===== src/rtl/dsi_rx_pkg.sv =====
// Shared types and helpers for the DSI receive packet layer:
// state encoding, header ECC columns, long-DT lookup and CRC-16 byte step.
package dsi_rx_pkg;

    typedef enum logic [2:0] {
        S_IDLE,
        S_HDR,
        S_PAYLOAD,
        S_CRC0,
        S_CRC1,
        S_DISCARD
    } state_t;

    localparam logic [15:0] CRC_INIT      = 16'hFFFF;
    localparam logic [15:0] CRC_POLY_REFL = 16'h8408;

    // Parity-bit pattern (P5..P0) contributed by each header data bit D23..D0.
    localparam logic [23:0][5:0] ECC_COL = {
        6'h3B, 6'h37, 6'h2F, 6'h1F, 6'h38, 6'h34, 6'h32, 6'h31,
        6'h2C, 6'h2A, 6'h29, 6'h26, 6'h25, 6'h23, 6'h1C, 6'h1A,
        6'h19, 6'h16, 6'h15, 6'h13, 6'h0E, 6'h0D, 6'h0B, 6'h07
    };

    function automatic logic [5:0] ecc_calc(input logic [23:0] d);
        logic [5:0] e;
        e = '0;
        for (int i = 0; i < 24; i++) begin
            if (d[i]) e = e ^ ECC_COL[i];
        end
        return e;
    endfunction

    function automatic logic is_long_dt(input logic [5:0] dt);
        return dt inside {6'h09, 6'h19, 6'h29, 6'h39,
                          6'h0C, 6'h1C, 6'h2C, 6'h3C,
                          6'h0E, 6'h1E, 6'h2E, 6'h3E};
    endfunction

    // Reflected CCITT, one byte, LSB first.
    function automatic logic [15:0] crc_step(input logic [15:0] crc,
                                             input logic [7:0]  b);
        logic [15:0] c;
        c = crc;
        for (int i = 0; i < 8; i++) begin
            if (c[0] ^ b[i]) c = (c >> 1) ^ CRC_POLY_REFL;
            else             c = c >> 1;
        end
        return c;
    endfunction

endpackage


===== src/rtl/dsi_rx_packet_parser_ecc.sv =====
// dsi_ecc_correct: combinational DSI header Hamming check/correct.
// Ports: data(24), ecc(8) in; fixed(24), corrected, error out.
module dsi_ecc_correct
    import dsi_rx_pkg::*;
(
    input  logic [23:0] data,
    input  logic [7:0]  ecc,
    output logic [23:0] fixed,
    output logic        corrected,
    output logic        error
);

    logic [5:0] syn;
    logic       hit;
    logic       one_bit;
    logic       unused_ecc_hi;

    // Bits 7:6 of the ECC byte are reserved and do not enter the syndrome.
    assign unused_ecc_hi = ^ecc[7:6];

    always_comb begin
        syn   = ecc_calc(data) ^ ecc[5:0];
        fixed = data;
        hit   = 1'b0;
        for (int i = 0; i < 24; i++) begin
            if (syn == ECC_COL[i]) begin
                fixed[i] = ~data[i];
                hit      = 1'b1;
            end
        end
        // A lone syndrome bit means the flip hit the ECC field itself.
        one_bit   = (syn != 6'd0) && ((syn & (syn - 6'd1)) == 6'd0);
        corrected = hit | one_bit;
        error     = (syn != 6'd0) && !hit && !one_bit;
    end

endmodule


===== src/rtl/dsi_rx_packet_parser.sv =====
// DSI RX packet layer: header capture/ECC correct, payload stream, CRC-16 check.
// Ports: clk, reset_n, rx_* byte stream in; hdr_*, ecc_*, pl_*, pkt_done/errors out.
module dsi_rx_packet_parser #(
    parameter bit ACCEPT_ZERO_CRC = 1'b1
) (
    input  logic        clk,
    input  logic        reset_n,
    input  logic [7:0]  rx_data,
    input  logic        rx_valid,
    input  logic        rx_sop,
    input  logic        rx_eot,
    output logic        hdr_valid,
    output logic [7:0]  hdr_di,
    output logic [15:0] hdr_wc,
    output logic        hdr_long,
    output logic        ecc_corrected,
    output logic        ecc_error,
    output logic [7:0]  pl_data,
    output logic        pl_valid,
    output logic        pl_last,
    output logic        pkt_done,
    output logic        crc_error,
    output logic        len_error
);
    import dsi_rx_pkg::*;

    state_t      state, state_n;
    logic [1:0]  hcnt, hcnt_n;
    logic [7:0]  b0, b0_n, b1, b1_n, b2, b2_n;
    logic [15:0] wc_cnt, wc_n;
    logic [15:0] crc, crc_n;
    logic [7:0]  crc_lo, crc_lo_n;
    logic [7:0]  hdr_di_n, pl_data_n;
    logic [15:0] hdr_wc_n, rx_crc;
    logic        hdr_long_n, hdr_valid_n, ecc_corr_n, ecc_err_n;
    logic        pl_valid_n, pl_last_n, pkt_done_n, crc_err_n, len_err_n;
    logic        start;
    logic [23:0] fix;
    logic        fix_corr, fix_err;

    dsi_ecc_correct u_ecc (
        .data      ({b2, b1, b0}),
        .ecc       (rx_data),
        .fixed     (fix),
        .corrected (fix_corr),
        .error     (fix_err)
    );

    assign rx_crc = {rx_data, crc_lo};

    always_comb begin
        state_n     = state;
        hcnt_n      = hcnt;
        b0_n        = b0;
        b1_n        = b1;
        b2_n        = b2;
        wc_n        = wc_cnt;
        crc_n       = crc;
        crc_lo_n    = crc_lo;
        hdr_di_n    = hdr_di;
        hdr_wc_n    = hdr_wc;
        hdr_long_n  = hdr_long;
        pl_data_n   = pl_data;
        hdr_valid_n = 1'b0;
        ecc_corr_n  = 1'b0;
        ecc_err_n   = 1'b0;
        pl_valid_n  = 1'b0;
        pl_last_n   = 1'b0;
        pkt_done_n  = 1'b0;
        crc_err_n   = 1'b0;
        len_err_n   = 1'b0;
        start       = 1'b0;

        if (rx_eot) begin
            if (state inside {S_HDR, S_PAYLOAD, S_CRC0, S_CRC1}) begin
                pkt_done_n = 1'b1;
                len_err_n  = 1'b1;
            end
            state_n = S_IDLE;
        end else if (rx_valid) begin
            if (rx_sop && state != S_IDLE) begin
                // Restart: abort any open packet; DISCARD already reported.
                if (state != S_DISCARD) begin
                    pkt_done_n = 1'b1;
                    len_err_n  = 1'b1;
                end
                start = 1'b1;
            end else begin
                unique case (state)
                    S_IDLE: start = 1'b1;
                    S_HDR: begin
                        if (hcnt == 2'd1) begin
                            b1_n   = rx_data;
                            hcnt_n = 2'd2;
                        end else if (hcnt == 2'd2) begin
                            b2_n   = rx_data;
                            hcnt_n = 2'd3;
                        end else begin
                            hdr_valid_n = 1'b1;
                            hdr_di_n    = fix[7:0];
                            hdr_wc_n    = fix[23:8];
                            hdr_long_n  = is_long_dt(fix[5:0]);
                            ecc_corr_n  = fix_corr;
                            ecc_err_n   = fix_err;
                            wc_n        = fix[23:8];
                            if (fix_err) begin
                                state_n = S_DISCARD;
                            end else if (is_long_dt(fix[5:0])) begin
                                state_n = (fix[23:8] == 16'd0) ? S_CRC0
                                                               : S_PAYLOAD;
                            end else begin
                                pkt_done_n = 1'b1;
                                state_n    = S_IDLE;
                            end
                        end
                    end
                    S_PAYLOAD: begin
                        pl_data_n  = rx_data;
                        pl_valid_n = 1'b1;
                        crc_n      = crc_step(crc, rx_data);
                        wc_n       = wc_cnt - 16'd1;
                        if (wc_cnt == 16'd1) begin
                            pl_last_n = 1'b1;
                            state_n   = S_CRC0;
                        end
                    end
                    S_CRC0: begin
                        crc_lo_n = rx_data;
                        state_n  = S_CRC1;
                    end
                    S_CRC1: begin
                        crc_err_n  = (rx_crc != crc) &&
                                     !(ACCEPT_ZERO_CRC && rx_crc == 16'd0);
                        pkt_done_n = 1'b1;
                        state_n    = S_IDLE;
                    end
                    S_DISCARD: ;
                    default: state_n = S_IDLE;
                endcase
            end

            if (start) begin
                b0_n    = rx_data;
                hcnt_n  = 2'd1;
                crc_n   = CRC_INIT;
                state_n = S_HDR;
            end
        end
    end

    always_ff @(posedge clk or negedge reset_n) begin
        if (!reset_n) begin
            state <= S_IDLE;
        end else begin
            state <= state_n;
        end
    end

    always_ff @(posedge clk or negedge reset_n) begin
        if (!reset_n) begin
            hcnt          <= 2'd0;
            b0            <= 8'd0;
            b1            <= 8'd0;
            b2            <= 8'd0;
            wc_cnt        <= 16'd0;
            crc           <= CRC_INIT;
            crc_lo        <= 8'd0;
            hdr_valid     <= 1'b0;
            hdr_di        <= 8'd0;
            hdr_wc        <= 16'd0;
            hdr_long      <= 1'b0;
            ecc_corrected <= 1'b0;
            ecc_error     <= 1'b0;
            pl_data       <= 8'd0;
            pl_valid      <= 1'b0;
            pl_last       <= 1'b0;
            pkt_done      <= 1'b0;
            crc_error     <= 1'b0;
            len_error     <= 1'b0;
        end else begin
            hcnt          <= hcnt_n;
            b0            <= b0_n;
            b1            <= b1_n;
            b2            <= b2_n;
            wc_cnt        <= wc_n;
            crc           <= crc_n;
            crc_lo        <= crc_lo_n;
            hdr_valid     <= hdr_valid_n;
            hdr_di        <= hdr_di_n;
            hdr_wc        <= hdr_wc_n;
            hdr_long      <= hdr_long_n;
            ecc_corrected <= ecc_corr_n;
            ecc_error     <= ecc_err_n;
            pl_data       <= pl_data_n;
            pl_valid      <= pl_valid_n;
            pl_last       <= pl_last_n;
            pkt_done      <= pkt_done_n;
            crc_error     <= crc_err_n;
            len_error     <= len_err_n;
        end
    end

endmodule


===== config.mk =====
export PLATFORM = ihp-sg13g2
export DESIGN_NAME = dsi_rx_packet_parser
export DESIGN_NICKNAME = d
export VERILOG_FILES = /design/src/rtl/dsi_rx_pkg.sv /design/src/rtl/dsi_rx_packet_parser_ecc.sv /design/src/rtl/dsi_rx_packet_parser.sv
export SDC_FILE = /design/constraint.sdc
export NUM_CORES = 1
export LEC_CHECK = 0
export BUFFER_PORTS_ARGS = -buffer_cell sg13g2_buf_2
export CAP_MARGIN = 10
export CORE_AREA = 18 18 159 162
export CTS_BUF_LIST = sg13g2_buf_8
export CTS_CLUSTER_DIAMETER = 100
export CTS_CLUSTER_SIZE = 8
export DETAILED_ROUTE_END_ITERATION = 16
export DIE_AREA = 0 0 177 180
export PLACE_DENSITY = 0.77
export SETUP_SLACK_MARGIN = 0.4
export SLEW_MARGIN = 20
export SYNTH_ARGS = -nofsm -noshare
export SYNTH_HDL_FRONTEND = slang
export SYNTH_SLANG_ARGS = --single-unit

===== constraint.sdc =====
create_clock -name clk -period 5.58 [get_ports clk]
set_input_delay 0.279 -clock clk [delete_from_list [all_inputs] [get_ports clk]]
set_output_delay 0.279 -clock clk [all_outputs]
set_load 0.02 [all_outputs]

# Word-level counts from Yosys, hierarchy flattened
# Index checks and enable logic that the tools add are counted.
[word_totals]
input_bits = 13
output_inout_bits = 41
ff_bits = 110
[classes]
bitwise_logic = 70
n_addsub = 2
mux = 178
n_eq_ne = 54
n_reduce_logical = 32
[ops]
columns = ["operator", "n"]
rows = [
  ["2-to-1 mux 16 bit", 41],
  ["== test 6 bit (second input constant)", 19],
  ["2-to-1 mux 1 bit", 96],
  ["2-to-1 mux 6 bit", 13],
  ["== test 6 x 5 -> 1 bit (second input constant)", 10],
  ["inverter 3 bit", 16],
  ["== test 6 x 4 -> 1 bit (second input constant)", 6],
  ["2-to-1 mux 5 bit", 7],
  ["inverter 2 -> 3 bit", 11],
  ["logical NOT 16 bit", 2],
  ["one-hot mux 16 bit (2 select lines)", 1],
  ["inverter 1 bit", 28],
  ["2-to-1 mux 3 bit", 9],
  ["AND reduction 6 bit", 4],
  ["inverter 5 bit", 4],
  ["== test 16 x 1 -> 1 bit (second input constant)", 1],
  ["!= test 16 bit", 1],
  ["subtractor 16 x 1 -> 16 bit (second input constant)", 1],
  ["2-to-1 mux 2 bit", 6],
  ["2-to-1 mux 4 bit", 3],
  ["one-hot mux 3 bit (4 select lines)", 1],
  ["AND reduction 4 bit", 3],
  ["nonzero test 12 bit", 1],
  ["AND reduction 5 bit", 2],
  ["29 further kinds", 50],
]

# Longest topological paths before layout
# Gate-level depths: netlist of run 1.
[logic_depth]
ltp_word = 84
depth_mapped = 13
depth_no_buf = 11

# Hierarchy
# Synthesis of run 1 repeated with hierarchy kept, for this count alone.
[hier_totals]
cells_unflattened = 671
hier_area_um2 = 11865.5
[modules_own_cells]
columns = ["mod", "seq_area_each_um2", "instances", "cells_each", "area_each_um2"]
rows = [
  ["dsi_rx_packet_parser", 5388.8, 1, 485, 9679.4],
  ["dsi_ecc_correct", 0.0, 1, 186, 2186.1],
]

# Worst setup path after synthesis of run 1
# Ideal clock, no wire load.
[synth_path]
kind = "input-to-reg"
from = "input port rx_data[5]"
to = "register state[0]"
path_buffers = 2
cell_stages = 13
arrival_ns = 1.971
path_slack_ns = 3.492
path_cell_list = "buf_2 -> xnor2_1 -> xnor2_1 -> xnor2_1 -> xor2_1 -> buf_2 -> nand3b_1 -> nor4_1 -> xor2_1 -> or3_1 -> nor4_1 -> and4_1 -> a21o_1"
[synth_between]
elab_chain_cells = 37
word_cells_on_any_way = 104
classes_between = "add/sub: 1; eq/ne: 36; mux: 56; bitwise: 2; reduce/logical: 9"
[synth_lines]
columns = ["element", "line_no", "text"]
rows = [
  ["start, declared", "dsi_rx_packet_parser.sv:8", "input logic [7:0] rx_data,"],
  ["bitwise XOR 6 bit (*)", "dsi_rx_packet_parser_ecc.sv:22", "syn = ecc_calc(data) ^ ecc[5:0];"],
  ["== test 6 x 3 -> 1 bit", "dsi_rx_packet_parser_ecc.sv:26", "if (syn == ECC_COL[i]) begin"],
  ["2-to-1 mux 1 bit (24 in a row)", "dsi_rx_packet_parser_ecc.sv:26", ""],
  ["logical NOT 1 bit", "dsi_rx_packet_parser_ecc.sv:34", "error = (syn != 6'd0) && !hit && !one_bit;"],
  ["logical AND 1 bit (2 in a row)", "dsi_rx_packet_parser_ecc.sv:34", ""],
  ["2-to-1 mux 3 bit (*)", "dsi_rx_packet_parser.sv:106", "if (fix_err) begin"],
  ["2-to-1 mux 3 bit (*)", "dsi_rx_packet_parser.sv:95", "end else if (hcnt == 2'd2) begin"],
  ["2-to-1 mux 3 bit (*)", "dsi_rx_packet_parser.sv:92", "if (hcnt == 2'd1) begin"],
  ["one-hot mux 3 bit (4 select lines) (*)", "dsi_rx_packet_parser.sv:89", "unique case (state)"],
  ["2-to-1 mux 3 bit (*)", "dsi_rx_packet_parser.sv:81", "if (rx_sop && state != S_IDLE) begin"],
  ["2-to-1 mux 3 bit (*)", "dsi_rx_packet_parser.sv:142", "if (start) begin"],
  ["2-to-1 mux 3 bit (*)", "dsi_rx_packet_parser.sv:80", "end else if (rx_valid) begin"],
  ["2-to-1 mux 3 bit (*)", "dsi_rx_packet_parser.sv:74", "if (rx_eot) begin"],
  ["end signal, assigned", "dsi_rx_packet_parser.sv:155", "state <= state_n;"],
  ["end, declared", "dsi_rx_packet_parser.sv:27", "state_t state, state_n;"],
]
# Every way passes the cells marked *; elsewhere a longest branch is shown, timed or not. The select of a mux whose other input is x is not followed.
# A chain may end at the register's enable or synchronous reset.

# Worst setup path after layout of run 1
[layout_path]
from = "register b2[6]"
to = "register state[1]"
[layout_between]
elab_chain_cells = 40
word_cells_on_any_way = 89
classes_between = "add/sub: 1; eq/ne: 36; mux: 41; bitwise: 3; reduce/logical: 8"
[layout_lines]
columns = ["element", "line_no", "text"]
rows = [
  ["start, declared", "dsi_rx_packet_parser.sv:29", "logic [7:0] b0, b0_n, b1, b1_n, b2, b2_n;"],
  ["start signal, assigned", "dsi_rx_packet_parser.sv:184", "b2 <= b2_n;"],
  ["2-to-1 mux 6 bit (*)", "dsi_rx_pkg.sv:28", "if (d[i]) e = e ^ ECC_COL[i];"],
  ["inverter 5 bit (no source line)", "-", ""],
  ["2-to-1 mux 6 bit (*)", "dsi_rx_pkg.sv:28", ""],
  ["bitwise XOR 6 bit (*)", "dsi_rx_packet_parser_ecc.sv:22", ""],
  ["== test 6 x 3 -> 1 bit", "dsi_rx_packet_parser_ecc.sv:26", ""],
  ["2-to-1 mux 1 bit (24 in a row)", "dsi_rx_packet_parser_ecc.sv:26", ""],
  ["logical NOT 1 bit", "dsi_rx_packet_parser_ecc.sv:34", ""],
  ["logical AND 1 bit (2 in a row)", "dsi_rx_packet_parser_ecc.sv:34", ""],
  ["2-to-1 mux 3 bit (*)", "dsi_rx_packet_parser.sv:106", ""],
  ["2-to-1 mux 3 bit (*)", "dsi_rx_packet_parser.sv:95", ""],
  ["2-to-1 mux 3 bit (*)", "dsi_rx_packet_parser.sv:92", ""],
  ["one-hot mux 3 bit (4 select lines) (*)", "dsi_rx_packet_parser.sv:89", ""],
  ["2-to-1 mux 3 bit (*)", "dsi_rx_packet_parser.sv:81", ""],
  ["2-to-1 mux 3 bit (*)", "dsi_rx_packet_parser.sv:142", ""],
  ["2-to-1 mux 3 bit (*)", "dsi_rx_packet_parser.sv:80", ""],
  ["2-to-1 mux 3 bit (*)", "dsi_rx_packet_parser.sv:74", ""],
]
# Marks and branches as above.

==> impl_metrics.yaml, run 1 <==
grt:
  grt_pass1_wl_um: 36900
  grt_start_max_net_pins: 17
  grt_pass1_vias: 5255
  grt_antenna_before_repair: 0
  gr-total-overflow: 0
  grt_usage_pct: 10.0
cts:
  cts_setup_buffers: 0
  clkTransAtPathRegs_ns: 0.03
  root_buffer: "buf_8"
  cts_tree: "built"
  cts_hold_buf: 0
  clkSinkCount: 110
  clk_latency_ns: 0.24
  cts_resized: 0
  cts_buffer_depth: 2
  cts_buffers: 17
  cts_htree_levels: 4
floorplanning:
  io_pins: 54
  num_rows: 37
  well_tap_count: 0
  die_w_um: 177
  core_area_sq_um: 19700
  fp.dieH_um: 180
  dieArea_sq_um: 31900
  initial_utilization_pct: 59.7
final_layout:
  n_fill_cell: 971
  multi_input_area_sq_um: 5760
  nets: 775
  area_growth_pct: 7.17
  drive_gt1_share_pct: 10.4
  n_antenna_cell: 0
  seqCellArea_sq_um: 5390
job:
  drv_cap: 0
sta:
  tightest_slew_ns: 0.631
  tns_ns: 0
  finalWorstPathRequiredPeriod_ns: 2.70
  fanout_violations: 1
  hold_violations: 0
  rsz0062_at_grt: "no"
  fmax_mhz: 371
  skew_ns: 0.00759
  fin_crit_sh_pct: 48.4
  slew_viol_final: 0
  max-slew-margin-rel_pct: 74.8
  finalSetupViolations: 0
synth:
  yosysWarningCount: 1
  avgSynthCellArea_sq_um: 17.3
  synth_top_area_cell: "dfrbpq_1"
  syn_inst: 680
  syn-cell-area_sq_um: 11700
  yosysUniqueCellTypes: 30
  ys_seq_area_share_pct: 45.9
  synth_flop_cell: "dfrbpq_1"
  synth-seq-cells: 110
  synthTopCellsByArea: "dfrbpq_1, xnor2_1, mux2_1"
  synth_top_cell_area_share_pct: 45.9
  synth_nets: 693
critical_path:
  critPathSlowestCell: "xnor2_1"
  crit_chain: "xor2_1, xnor2_1, xnor2_1, xnor2_1, buf_1, nand2b_1, nor4_1, xnor2_1, a21oi_1, o21ai_1, nand3_1, o21ai_1"
  crit_end: "state[1]"
  r2r-start: "b2[6]"
  worstPathRequired_ns: 5.68
  path_buf_inv: 1
  cp-start-kind: "flop"
  path_max_fanout: 8
  crit_path_frequent_cell: "xnor2_1"
  crit_type: "reg2reg"
  cp.depth: 12
  cp_top_family: "XOR/XNOR gates"
  r2r-end: "state[1]"
  crit_path_end_kind: "flop"
  rr_worst_depth: 12
  crit_start: "b2[6]"
  r2r_slack_ns: 2.88
  crit_arrival_ns: 2.80
  cp_slowest_stage_delay_ns: 0.31
place:
  io_buffer_count: 53
  gp_routability_congestion: 0.509
  place_hpwl_um: 18400
status:
  violations: "max-fanout violations"
  outcome: "finished with violations"
detailed_routing:
  via_per_inst: 6.87
  drtIter0Drc: 360
  wl_um: 23400
  wire_per_inst_um: 30.7
  drt-pass1-iter-count: 4
  drc_errors: 0
  via_count: 5234
  antenna_left: 0
min_path:
  worstHoldPathType: "in2async"
placed cells by master (no fill, tap or decap):
cell type / n
buf_8: 17
a21o_1: 7
nand4_1: 10
dfrbpq_1: 110
nand3_1: 11
nand2_2: 2
nor4_1: 23
nor2_1: 28
nor3_2: 3
xor2_1: 26
nor2b_1: 13
mux2_1: 50
or3_1: 2
and4_1: 1
a22oi_1: 12
nand2b_1: 12
inv_1: 25
buf_2: 53
nand2_1: 58
and3_1: 6
and2_1: 10
xnor2_1: 100
a21oi_1: 21
nor4_2: 4
nand3b_1: 5
buf_1: 58
a221oi_1: 3
o21ai_1: 76
nor3_1: 16
state kept, by name, summed over array words and instances (netlist names):
signal	flops
crc	16
hdr_wc	16
wc_cnt	16
b0	8
b1	8
b2	8
crc_lo	8
hdr_di	8
pl_data	8
state	3
hcnt	2
crc_error	1
ecc_corrected	1
ecc_error	1
hdr_long	1
hdr_valid	1
len_error	1
pkt_done	1
pl_last	1
pl_valid	1
worst register-to-register path, stage by stage, from the launching register on:
cell and delay, ns:
dfrbpq_1 0.24, xor2_1 0.22, xnor2_1 0.17, xnor2_1 0.17
xnor2_1 0.31, buf_1 0.23, nand2b_1 0.18, nor4_1 0.26
xnor2_1 0.27, a21oi_1 0.12, o21ai_1 0.08, nand3_1 0.20
o21ai_1 0.13
synth_stat cells, types with 2 or more instances:
cell type / number
o21ai_1: 76
nor4_2: 4
nor3_1: 16
nor2_1: 28
xnor2_1: 100
and3_1: 6
nand2b_1: 12
nand2_1: 58
nand3_1: 11
nand3b_1: 5
nand2_2: 2
nor2b_1: 13
xor2_1: 26
inv_1: 23
buf_1: 31
a221oi_1: 3
nor3_2: 3
dfrbpq_1: 110
buf_8: 6
or3_1: 2
a21o_1: 7
a21oi_1: 21
mux2_1: 50
buf_2: 10
a22oi_1: 12
and2_1: 10
nor4_1: 23
nand4_1: 10
cells by family (layout without fill, tap and decap cells):
family	Yosys count	count (layout)	synth area share [%]
multiplexers	50	50	7.72
AND/OR/NAND/NOR	204	204	16.0
AO/OA/AOI/OAI	119	119	9.73
flip-flops	110	110	45.9
buffers and inverters	71	153	5.08
XOR/XNOR	126	126	15.6
area by class of cell:
type	instances	area share (%)
Inverter	23	0.994
Timing Repair Buffer	111	7.16
Multi-Input combinational cell	499	45.8
Clock buffer	17	3.18
Clock inverter	2	0.0865
Sequential cell	110	42.8
per-stage QoR:
stage	setup WS (ns)	instance area [sq um]	std cells	hold WS, ns	util, %
detailed placement	2.95	12200	743	0.277	61.9
global placement	2.84	12200	743	0.271	61.9
floorplan	3.49	11700	680	0.270	-
CTS	2.93	12600	762	0.251	64.0
global route	2.63	12600	762	0.250	64.0
finish	2.88	12600	762	0.257	64.0
worst min path at each step:
| stage | end | slack [ns] |
|---|---|---|
| finish | crc[8] | 0.26 |
| global route | crc[7] | 0.25 |
| CTS | crc[8] | 0.25 |
| detailed placement | hdr_wc[8] | 0.28 |
| global placement | hdr_di[1] | 0.27 |
| floorplan | wc_cnt[11] | 0.27 |
routing by layer:
layer   wire length [um]  vias up  track usage, %
Metal4              1300        0           0.621
Metal3              9950      215            14.9
Metal2             12200     2442            25.8
Metal1                 -     2577               -
Metal5                 0        -               0
Power of run 1 is not shown: default switching activity piles up to over one toggle a cycle in this logic, so the estimate is an artifact.
==> run 2, diff against run 1 <==
- CORE_AREA: 18 18 159 162 -> 18 18 164 167
- DIE_AREA: 0 0 177 180 -> 0 0 182 185
- PLACE_DENSITY: 0.77 -> 0.76
- clock period: 5.58 -> 2.27 ns (I/O delays scaled with it)
==> impl_metrics.yaml, run 2 (same netlist as run 1, synthesis figures left out) <==
sta:
  finalWorstPathRequiredPeriod_ns: 2.42
  finalSetupViolations: 8
  postLayoutSetupSlackWorst_ns: -0.153
  skew_ns: 0.00696
  slew_viol_final: 0
  rsz0062_at_grt: "yes"
  fin_crit_sh_pct: 107
  hold_violations: 0
  fmax_mhz: 413
  tightest_slew_ns: 0.316
  tns_ns: -0.473
  fanout_violations: 1
  max-slew-margin-rel_pct: 87.4
cts:
  clkTransAtPathRegs_ns: 0.03
  root_buffer: "buf_8"
  clk_latency_ns: 0.23
  clkSinkCount: 110
  cts_buffer_depth: 2
  cts_tree: "built"
  cts_htree_levels: 4
  cts_buffers: 17
  cts_hold_buf: 0
place:
  gp_routability_congestion: 0.500
  place_hpwl_um: 18700
  dpl.cell_count: 779
  io_buffer_count: 53
  postPlaceCellArea_sq_um: 12500
detailed_routing:
  via_per_inst: 6.95
  drt-pass1-iter-count: 5
  via_count: 6439
  wire_per_inst_um: 31.6
  antenna_left: 0
  drtIter0Drc: 630
  wl_um: 29300
  drc_errors: 0
final_layout:
  n_antenna_cell: 0
  n_fill_cell: 961
  largestRegisters: "crc (16), hdr_wc (16), wc_cnt (16)"
  final_common_cell: "buf_1"
  final_cells: 926
  fin_area_sq_um: 14400
  drive_gt1_share_pct: 21.6
  final_cell_mix: "buf_1, xnor2_1, dfrbpq_1"
  nets: 939
  area_growth_pct: 22.9
critical_path:
  path_max_fanout: 6
  worstPathRequired_ns: 2.39
  cp-start-kind: "flop"
  crit_type: "reg2reg"
  crit_arrival_ns: 2.54
  crit_path_end_kind: "flop"
  r2r_slack_ns: -0.15
grt:
  grt_pass1_vias: 5809
  grt_use_metal4_pct: 0.930
  use_metal2_pct: 28.4
  grt_start_max_net_pins: 17
  grt_pass1_wl_um: 40100
  busiest_layer: "Metal2"
  grt_usage_pct: 10.4
  gr-total-overflow: 0
  grt_antenna_before_repair: 0
  grt_util_metal3_pct: 14.4
floorplanning:
  initial_utilization_pct: 54.8
  well_tap_count: 0
  fp.dieH_um: 185
  die_w_um: 182
  io_pins: 54
  num_rows: 39
  dieArea_sq_um: 33700
  core_area_sq_um: 21400
min_path:
  worstHoldPathType: "in2reg"
status:
  outcome: "finished with violations"
  violations: "max-fanout violations, negative setup slack"
job:
  drv_cap: 0
-- run 2: changes by cell type in the layout (fill, tap and decap cells not counted), moves of 8 or more --
cell | before | now
buf_1 | 58 | 164
buf_2 | 53 | 89
buf_8 | 17 | 33
dfrbpq_1 | 110 | 94
dfrbpq_2 | 0 | 16
nand2_1 | 58 | 49
nand2_2 | 2 | 11
nor2_1 | 28 | 19
nor2_2 | 0 | 9
nor4_1 | 23 | 15
nor4_2 | 4 | 12
-- run 2: layout make-up --
class	count	area (sq um)	share of cell area (%)
inverters	23	125	0.867
multi-input cells	499	6020	41.7
repair buffers	275	2460	17.0
clock inverters	2	10.9	0.0754
flip-flops and latches	110	5420	37.5
clock buffers	17	401	2.78
-- run 2: path summary, 6_finish.rpt --
check,to,start,depth (start not counted)
worst min register to register,hdr_wc[4],hdr_wc[4],2
worst min-delay path,len_error,rx_eot,3
min in group asynchronous,crc[10],reset_n,2
max in group asynchronous,wc_cnt[11],reset_n,4
worst max-delay path,state[0],b2[6],14
worst max register to register,state[0],b2[6],14
-- run 2: per-stage QoR --
step / util [%] / hold WS [ns] / setup slack (ns)
finish: 67.4 / 0.126 / -0.153
floorplan: - / 0.211 / 0.260
CTS: 63.8 / 0.114 / 0.224
global placement: 58.2 / 0.270 / -0.0255
detailed placement: 58.2 / 0.276 / -0.00637
global route: 67.4 / 0.124 / -0.278
-- run 2: routing by layer --
layer | vias to the layer above | wire [um]
Metal4 | 28 | 4090
Metal2 | 2981 | 14000
Metal3 | 531 | 11100
Metal5 | - | 89
Metal1 | 2899 | -
-- run 2: critical path, stage by stage, from the launching register on --
cell      delay (ns)
dfrbpq_2        0.21
xor2_1          0.17
xnor2_1         0.15
xnor2_1         0.22
buf_1           0.13
xnor2_1         0.15
buf_2           0.13
buf_8           0.08
nand2_2         0.07
nor4_2          0.20
xnor2_1         0.19
nand4_1         0.17
nor4_2          0.15
and4_1          0.17
a21o_1          0.10
-- run 2: repair_timing --
action,in CTS,in global routing
resized for setup,55,74
pin swaps,62,69
gates cloned,0,0
setup endpoints to repair,45,47
setup buffers,79,49
Power of run 2 is left out for the same reason.
==> run 3, diff against run 2 <==
- ABC_AREA: default -> 1
- CORE_AREA: 18 18 164 167 -> 18 18 175 178
- DIE_AREA: 0 0 182 185 -> 0 0 193 196
- PLACE_DENSITY: 0.76 -> 0.74
==> impl_metrics.yaml, run 3 <==
status:
  outcome: "finished with violations"
  violations: "max-fanout violations"
critical_path:
  cp-start-kind: "flop"
  worstPathRequired_ns: 2.40
  crit_type: "reg2reg"
  crit_path_end_kind: "flop"
  crit_arrival_ns: 2.14
  path_max_fanout: 6
final_layout:
  fin_area_sq_um: 15700
  final_common_cell: "nand2_1"
  multi_input_area_sq_um: 7280
  drive_gt1_share_pct: 23.6
  n_fill_cell: 1324
  seqCellArea_sq_um: 5430
  largestRegisters: "crc (16), hdr_wc (16), wc_cnt (16)"
  nets: 1187
  n_antenna_cell: 0
  area_growth_pct: 16.3
  final_cell_mix: "nand2_1, buf_1, xnor2_1"
synth:
  yosys-top-cells-count: "nand2_1, dfrbpq_1, xnor2_1"
  syn-cell-area_sq_um: 13500
  ys_seq_area_share_pct: 39.9
  synth_top_area_cell: "dfrbpq_1"
  yosysWarningCount: 1
  synth_compound_gate_area_share_pct: 9.89
  avgSynthCellArea_sq_um: 14.0
  synth_nets: 977
  synth_xor_xnor_area_share_pct: 15.9
  synth_comb_area_leader: "simple AND/OR/NAND/NOR gates"
  synth_flop_cell: "dfrbpq_1"
  syn_inst: 964
  synthMuxAreaShare_pct: 0.819
  yosysMostFrequentCell: "nand2_1"
  synth-seq-cells: 110
  synthTopCellsByArea: "dfrbpq_1, nand2_1, xnor2_1"
  yosysUniqueCellTypes: 31
  synth-simple-area-share_pct: 25.3
  synth_top_cell_area_share_pct: 39.9
job:
  drv_cap: 0
floorplanning:
  die_w_um: 193
  initial_utilization_pct: 54.4
  fp.dieH_um: 196
  well_tap_count: 0
  io_pins: 54
  dieArea_sq_um: 37800
  core_area_sq_um: 24800
  num_rows: 42
detailed_routing:
  drc_errors: 0
  drtIter0Drc: 512
  metal3WireLength_um: 11700
  via_count: 6959
  antenna_left: 0
  wire_per_inst_um: 24.1
  wl_um: 28300
  wl_metal2_um: 14800
  via_per_inst: 5.93
  drt-pass1-iter-count: 5
  wl_metal4_um: 1840
cts:
  cts_htree_levels: 4
  clk_latency_ns: 0.24
  root_buffer: "buf_8"
  cts_tree: "built"
  clkTransAtPathRegs_ns: 0.04
  clkSinkCount: 110
  cts_buffer_depth: 2
  cts_buffers: 17
place:
  place_hpwl_um: 21300
  postPlaceCellArea_sq_um: 13900
  io_buffer_count: 53
  gp_routability_congestion: 0.541
sta:
  rsz0062_at_grt: "yes"
  max-slew-margin-rel_pct: 88.9
  finalWorstPathRequiredPeriod_ns: 2.02
  tightest_slew_ns: 0.279
  slew_viol_final: 0
  fmax_mhz: 496
  fin_crit_sh_pct: 88.8
  skew_ns: 0.00749
  hold_violations: 0
  fanout_violations: 1
  finalSetupViolations: 0
grt:
  grt_usage_pct: 9.80
  gr-total-overflow: 0
  grt_start_max_net_pins: 17
  grt_pass1_wl_um: 43000
  grt_antenna_before_repair: 0
  grt_pass1_vias: 6762
min_path:
  worstHoldPathType: "in2reg"
run 3: cell count changes after synthesis, sizes merged, moves of 15 or more:
cell	previous run	this run
xor2	26	41
a21oi	21	63
nand3	11	29
mux2	50	6
nor4	27	7
nand2	60	255
nor2	28	100
inv	23	77
run 3: area by class of cell:
class	instances	share of cell area, %
inverter	77	2.75
clock inverter	2	0.0692
multi-input combinational	722	46.3
sequential	110	34.5
clock buffer	17	2.55
timing repair buffer	246	13.8
run 3: worst max-delay path, stage by stage, from the launching register on:
cell and delay [ns]:
dfrbpq_2 0.22, buf_2 0.09, xnor2_1 0.14, xnor2_1 0.13, nand2_1 0.08, nand2_2 0.07
xor2_1 0.17, buf_2 0.15, nand2_2 0.10, nor2_2 0.08, buf_2 0.11, a21oi_2 0.07
nor2_2 0.08, nand2_2 0.05, nor2_2 0.06, nand2_2 0.07, nor2_2 0.06, nand2_2 0.05
nand3_1 0.05, nand2_2 0.05, nand2_2 0.03
run 3: path summary, 6_finish.rpt:
kind / startpoint / slack (ns) / endpoint / depth (start not counted)
min in group asynchronous: reset_n / 0.12 / hdr_di[0] / 1
worst max register to register: b2[4] / 0.25 / state[0] / 20
worst min register to register: pl_data[5] / 0.30 / pl_data[5] / 2
worst max-delay path: b2[4] / 0.25 / state[0] / 20
worst min-delay path: rx_sop / 0.1 / len_error / 3
max in group asynchronous: reset_n / 1.42 / pl_data[5] / 4
run 3: through the flow:
step / hold slack (ns) / worst slack, ns / instances / util [%] / setup TNS, ns
6_report: 0.0962 / 0.255 / 1174 / 63.3 / 0
5_1_grt: 0.0881 / 0.121 / 1174 / 63.3 / 0
4_1_cts: 0.0843 / 0.379 / 1144 / 61.5 / 0
3_5_place_dp: 0.293 / -0.0485 / 1045 / 56.1 / -0.0485
3_3_place_gp: 0.291 / -0.0467 / 1045 / 56.1 / -0.0467
2_1_floorplan: 0.211 / 0.455 / 964 / - / 0
run 3: logic make-up (layout without fill, tap and decap cells):
| group | Yosys count | count (layout) |
|---|---|---|
| mux | 6 | 6 |
| compound gates | 145 | 145 |
| buf+inv | 132 | 342 |
| xor+xnor | 148 | 148 |
| simple gates | 423 | 423 |
| flops | 110 | 110 |
run 3: per-layer routing:
layer / global-route usage (%) / vias to the layer above / part of all wire, %
Metal1: - / 3543 / -
Metal2: 24.1 / 3145 / 52
Metal3: 15.2 / 267 / 41
Metal4: 0.739 / 4 / 6.5
Metal5: 0 / - / 0.053
run 3: timing repair:
item | CTS | global route
gates resized for setup | 79 | 60
pin swaps | 55 | 58
hold buffers | 0 | 0
setup buffers | 80 | 30
endpoints found under the setup margin | 34 | 44
Power of run 3 is left out for the same reason.
